--- config.mk ---
export PLATFORM = ihp-sg13g2
export DESIGN_NAME = mult_share_ctrl
export DESIGN_NICKNAME = d
export VERILOG_FILES = /design/src/rtl/mult_share_ctrl.sv
export SDC_FILE = /design/constraint.sdc
export NUM_CORES = 1
export LEC_CHECK = 0
export BUFFER_PORTS_ARGS = -buffer_cell sg13g2_buf_2
export CORE_MARGIN = 24
export CORE_UTILIZATION = 45
export CTS_CLUSTER_DIAMETER = 120
export DETAILED_ROUTE_END_ITERATION = 10
export HOLD_SLACK_MARGIN = 0.15
export PLACE_DENSITY_LB_ADDON = 0.2
export SYNTH_ARGS = -nofsm -noshare
export SYNTH_HDL_FRONTEND = slang
export SYNTH_SLANG_ARGS = --single-unit
export TNS_END_PERCENT = 30
--- constraint.sdc ---
create_clock -name clk_i -period 2 [get_ports clk_i]
set_input_delay 0.3 -clock clk_i [delete_from_list [all_inputs] [get_ports clk_i]]
set_output_delay 0.3 -clock clk_i [all_outputs]
set_load 0.1 [all_outputs]
--- src/rtl/mult_share_ctrl.sv ---
// rtl/mult_share_ctrl.sv - two-requester arbiter and sequencer for a shared signed shift-add multiplier
//
// Ports:
//   clk_i, rst_ni        clock, asynchronous active-low reset
//   req0_i, req1_i       operation requests (held with stable operands until ack)
//   a0_i, b0_i           requester 0 multiplicand / multiplier (signed)
//   a1_i, b1_i           requester 1 multiplicand / multiplier (signed)
//   ack0_o, ack1_o       one-cycle pulse: operands of that requester captured
//   done0_o, done1_o     one-cycle pulse: product_o valid for that requester
//   product_o            signed 2*WIDTH product, held until the next done
//   busy_o               high from grant until the result is delivered
//   owner_o              requester owning the current/last operation
module mult_share_ctrl #(
    parameter int WIDTH = 8
) (
    input  logic               clk_i,
    input  logic               rst_ni,
    input  logic               req0_i,
    input  logic               req1_i,
    input  logic [WIDTH-1:0]   a0_i,
    input  logic [WIDTH-1:0]   b0_i,
    input  logic [WIDTH-1:0]   a1_i,
    input  logic [WIDTH-1:0]   b1_i,
    output logic               ack0_o,
    output logic               ack1_o,
    output logic               done0_o,
    output logic               done1_o,
    output logic [2*WIDTH-1:0] product_o,
    output logic               busy_o,
    output logic               owner_o
);

    localparam int PW = 2 * WIDTH;
    localparam int CW = $clog2(WIDTH + 1);

    typedef enum logic [1:0] {
        ST_IDLE   = 2'd0,
        ST_LOAD   = 2'd1,
        ST_RUN    = 2'd2,
        ST_FINISH = 2'd3
    } state_t;

    state_t           state_q;
    logic [PW-1:0]    mcand_q;
    logic [WIDTH-1:0] mplier_q;
    logic [PW-1:0]    acc_q;
    logic [CW-1:0]    iter_q;
    logic             sign_q;
    logic             last_q;

    logic             gnt_idx_d;
    logic [WIDTH-1:0] sel_a_d;
    logic [WIDTH-1:0] sel_b_d;
    logic [WIDTH-1:0] a_mag_d;
    logic [WIDTH-1:0] b_mag_d;
    logic [WIDTH-1:0] mplier_d;
    logic [PW-1:0]    acc_d;
    logic [PW-1:0]    product_d;

    always_comb begin
        // On a tie the requester that did not win last time gets the grant.
        gnt_idx_d = (req0_i && req1_i) ? ~last_q : req1_i;
        sel_a_d   = gnt_idx_d ? a1_i : a0_i;
        sel_b_d   = gnt_idx_d ? b1_i : b0_i;
        // Unsigned magnitude: the most negative value maps to 2^(WIDTH-1) naturally.
        a_mag_d   = sel_a_d[WIDTH-1] ? (-sel_a_d) : sel_a_d;
        b_mag_d   = sel_b_d[WIDTH-1] ? (-sel_b_d) : sel_b_d;
        mplier_d  = mplier_q >> 1;
        acc_d     = mplier_q[0] ? (acc_q + mcand_q) : acc_q;
        product_d = sign_q ? (-acc_q) : acc_q;
    end

    always_ff @(posedge clk_i or negedge rst_ni) begin
        if (!rst_ni) begin
            state_q   <= ST_IDLE;
            mcand_q   <= '0;
            mplier_q  <= '0;
            acc_q     <= '0;
            iter_q    <= '0;
            sign_q    <= 1'b0;
            last_q    <= 1'b1;
            ack0_o    <= 1'b0;
            ack1_o    <= 1'b0;
            done0_o   <= 1'b0;
            done1_o   <= 1'b0;
            product_o <= '0;
            busy_o    <= 1'b0;
            owner_o   <= 1'b0;
        end else begin
            ack0_o  <= 1'b0;
            ack1_o  <= 1'b0;
            done0_o <= 1'b0;
            done1_o <= 1'b0;
            case (state_q)
                ST_IDLE: begin
                    if (req0_i || req1_i) begin
                        state_q  <= ST_LOAD;
                        busy_o   <= 1'b1;
                        owner_o  <= gnt_idx_d;
                        last_q   <= gnt_idx_d;
                        mcand_q  <= {{WIDTH{1'b0}}, a_mag_d};
                        mplier_q <= b_mag_d;
                        sign_q   <= sel_a_d[WIDTH-1] ^ sel_b_d[WIDTH-1];
                        acc_q    <= '0;
                        iter_q   <= '0;
                        ack0_o   <= ~gnt_idx_d;
                        ack1_o   <= gnt_idx_d;
                    end
                end
                ST_LOAD: begin
                    state_q <= (mplier_q != '0) ? ST_RUN : ST_FINISH;
                end
                ST_RUN: begin
                    acc_q    <= acc_d;
                    mcand_q  <= mcand_q << 1;
                    mplier_q <= mplier_d;
                    iter_q   <= iter_q + CW'(1);
                    // Early exit once no set multiplier bits remain; the counter
                    // bounds the loop at WIDTH iterations regardless.
                    if ((mplier_d == '0) || (iter_q == CW'(WIDTH - 1))) begin
                        state_q <= ST_FINISH;
                    end
                end
                ST_FINISH: begin
                    product_o <= product_d;
                    done0_o   <= ~owner_o;
                    done1_o   <= owner_o;
                    busy_o    <= 1'b0;
                    state_q   <= ST_IDLE;
                end
                default: state_q <= ST_IDLE;
            endcase
        end
    end

endmodule

==> run summary <==
Area contributors post-synth: dfrbpq_1 42%, o21ai_1 7.9%, nand2_1 6.2%, xnor2_1 6.0%, a22oi_1 4.2%
Yosys top cell area share: 0.4163
Initial DRC Count: 170
Post-CTS Resized: 0
# diodes: 0
Pre-antenna DRT Iters: 4
Post-CTS Hold Buffers: 0
Synth unique cells: 32
Initial Util: 0.4617
Chip height: 183.3 µm
Area Growth Syn to Fin: 9.403%
Worst R2R Setup Slack: 0.26 ns
Yosys reg bits: 70
Chip Width: 183.3 µm
Critical path class: reg -> reg
Final hold viol count: 0
Worst slew margin: 0.8564
Tapcells: 0
Slew @ Worst Pin: 0.3600 ns
Die ar.: 33600 µm²
CP Depth: 9
Main combinational cell family by area after synthesis: simple AND/OR/NAND/NOR gates
Post-synth top area cell: dfrbpq_1
Detail Route Antenna Nets: 0
Port bufs: 57
Compound-Gate Fraction of Synth Area: 0.1703
Crit-path leading delay family: compound AO/OA/AOI/OAI gates
First-pass GRT wire length: 24230 µm
Drt wl/cell: 23.67 µm
CTS tree: done
Max incr delay on CP: 0.30 ns
Worst setup SP type: flip-flop
Clock sinks: 70
DPL Wire Length: 12150 µm
Via/cell ratio: 6.094
CP startpoint: mcand_q[0]
Post-CTS Setup Repair Bufs: 0
Share of cells above drive strength 1: 0.1305
CP max-delay cell: a221oi_1
Clock Path Buffers: 2
Crit-path cells: nand3_1 -> a221oi_1 -> o21ai_1 -> and4_2 -> nor3_1 -> o21ai_1 -> xnor2_1 -> o21ai_1 -> a21o_1
XOR/XNOR Fraction of Synth Area: 0.07400
Gr ovfl total: 0
Status: complete, but fails checks
Net count after synthesis: 587
Reg2reg end: acc_q[13]
Mean Syn Cell Area: 14.95 µm²
Critical path endpoint category: flip-flop
Worst Setup EP: acc_q[13]
Power per Cell Area: 670.4 nW/µm²
Simple-gate portion of the synthesized area: 0.2090
R2R cell count: 9
Post-route cell area: 9014 µm²
Sequential-to-total area share from yosys stat: 0.4163
Setup TNS: 0 ns
H-tree levels: 4
RSZ-0062 raised after global routing: false
Worst-Skew Late Latency: 0.34 ns
Critical path peak fanout: 7
Initial antenna violation count: 0
# IOs: 58
Largest net degree at the start of global routing: 17
DRC violations left: 0
Crit share post-route: 0.8711
# setup viols final: 0
Fin. max-slew vios: 0
Post-Syn Area: 8239 µm²
Req. time, crit path: 2.22 ns
Achievable Freq: 574.0 MHz
Min cycle time layout: 1.742 ns
Clk root buf: buf_4
Synth warn: 1
MaxCap Viol Count: 0
Reg clk slew, reported paths: 0.04 ns
Routed vias: 3876
Vias in the first global route: 3917
Placed Area: 8568 µm²
Final net count: 664
Failing checks: fanout limit
Core area: 17840 µm²
Hold Crit Class: in -> async
Leakage: 592.2 nW
Worst EP arrival: 1.96 ns
Post-Syn Instances: 551
Clock skew: 0.004603 ns
Primary FF master, synth: dfrbpq_1
Gr usage total: 0.06197
Number of buffers and inverters on the critical path: 0
Fillers: 1069
RR Startpoint: mcand_q[0]
# rows: 35
GP Congestion: 0.5720
Post-synthesis mux area share: 0.03986
VDD IR max: 5.180 mV
WL final: 15050 µm
Worst path most repeated cell: o21ai_1
Max-fanout violation count: 1
Total CTS buffers: 17
placed cells by master, fill, tap and decap left out, drive strengths merged, types with 3 or more instances in the layout:
cell and count:
buf 123, o21ai 72, nand2 70, dfrbpq 70, inv 47, xnor2 34
a22oi 32, a21oi 27, nor2 25, mux2 18, or3 17, nand2b 13
nor3 13, nor4 11, and2 10, nand3 10, a21o 9, or2 8
xor2 8, nand3b 5, nor2b 4, a221oi 3, nand4 3
worst min path at each step:
stage	endpoint	slack [ns]
5_1_grt	acc_q[10]	0.22
3_3_place_gp	product_o[10]	0.27
2_1_floorplan	mcand_q[1]	0.26
6_report	acc_q[8]	0.22
4_1_cts	acc_q[8]	0.21
3_5_place_dp	product_o[11]	0.27
metrics by stage:
stage          setup slack [ns]  total power, mW  hold WS [ns]  instances  utilization
3_5_place_dp             0.2790            5.050        0.2749        609       0.4801
3_3_place_gp             0.3430            5.014        0.2703        609       0.4801
2_1_floorplan            0.4953            4.626        0.2625        551            -
6_report                 0.2577            6.043        0.2167        636       0.5051
5_1_grt                  0.1019            6.407        0.2184        636       0.5051
4_1_cts                  0.2786            6.086        0.2147        636       0.5051
routing by layer:
metal	global-route usage	vias up	wire length, µm
Metal3	0.09946	71	6909
Metal1	-	2099	-
Metal2	0.1545	1706	7792
Metal5	0	-	0
Metal4	0	0	350
power by group:
part	switching (mW)	total [mW]	internal [mW]
Sequential	0.255	2.76	2.51
Clock	0.406	1.02	0.618
Combinational	1.49	2.25	0.763
Total	2.15	6.04	3.89
worst register-to-register path, delay by kind of cell, from the launching register on:
kind	cells	stage delay, ns
compound gates	5	0.80
simple gates	3	0.42
flops	1	0.25
xor+xnor	1	0.14
cells by family after synthesis:
kind of cell	Yosys count
compound gates	143
flops	70
simple gates	193
mux	18
buf+inv	85
xor+xnor	42
registers in the layout (all words and copies together) (netlist names):
| register | flops |
|---|---|
| mcand_q | 16 |
| sign_q | 1 |
| done1_o | 1 |
| state_q | 2 |
| done0_o | 1 |
| mplier_q | 8 |
| product_o | 16 |
| owner_o | 1 |
| acc_q | 16 |
| busy_o | 1 |
| ack0_o | 1 |
| last_q | 1 |
| ack1_o | 1 |
| iter_q | 4 |
layout make-up:
class                           count  area [µm²]  area share
Clock buffer                       17       391.9     0.04348
Clock inverter                     10       54.43    0.006039
Inverter                           37       201.4     0.02234
Multi-Input combinational cell    396        4064      0.4509
Sequential cell                    70        3429      0.3804
Timing Repair Buffer              106       872.7     0.09682
synthesized netlist by cell type (8+ instances only):
cell type / count
nor4_1: 11
nor2_1: 22
and2_1: 10
a22oi_1: 32
nand3_1: 10
buf_1: 28
a21oi_1: 27
or3_1: 13
xor2_1: 8
buf_8: 8
mux2_1: 17
o21ai_1: 72
dfrbpq_1: 70
buf_4: 8
nand2b_1: 13
xnor2_1: 34
or2_1: 8
nand2_1: 70
a21o_1: 9
inv_1: 37
nor3_1: 13
(Power assumes the default switching activity.)
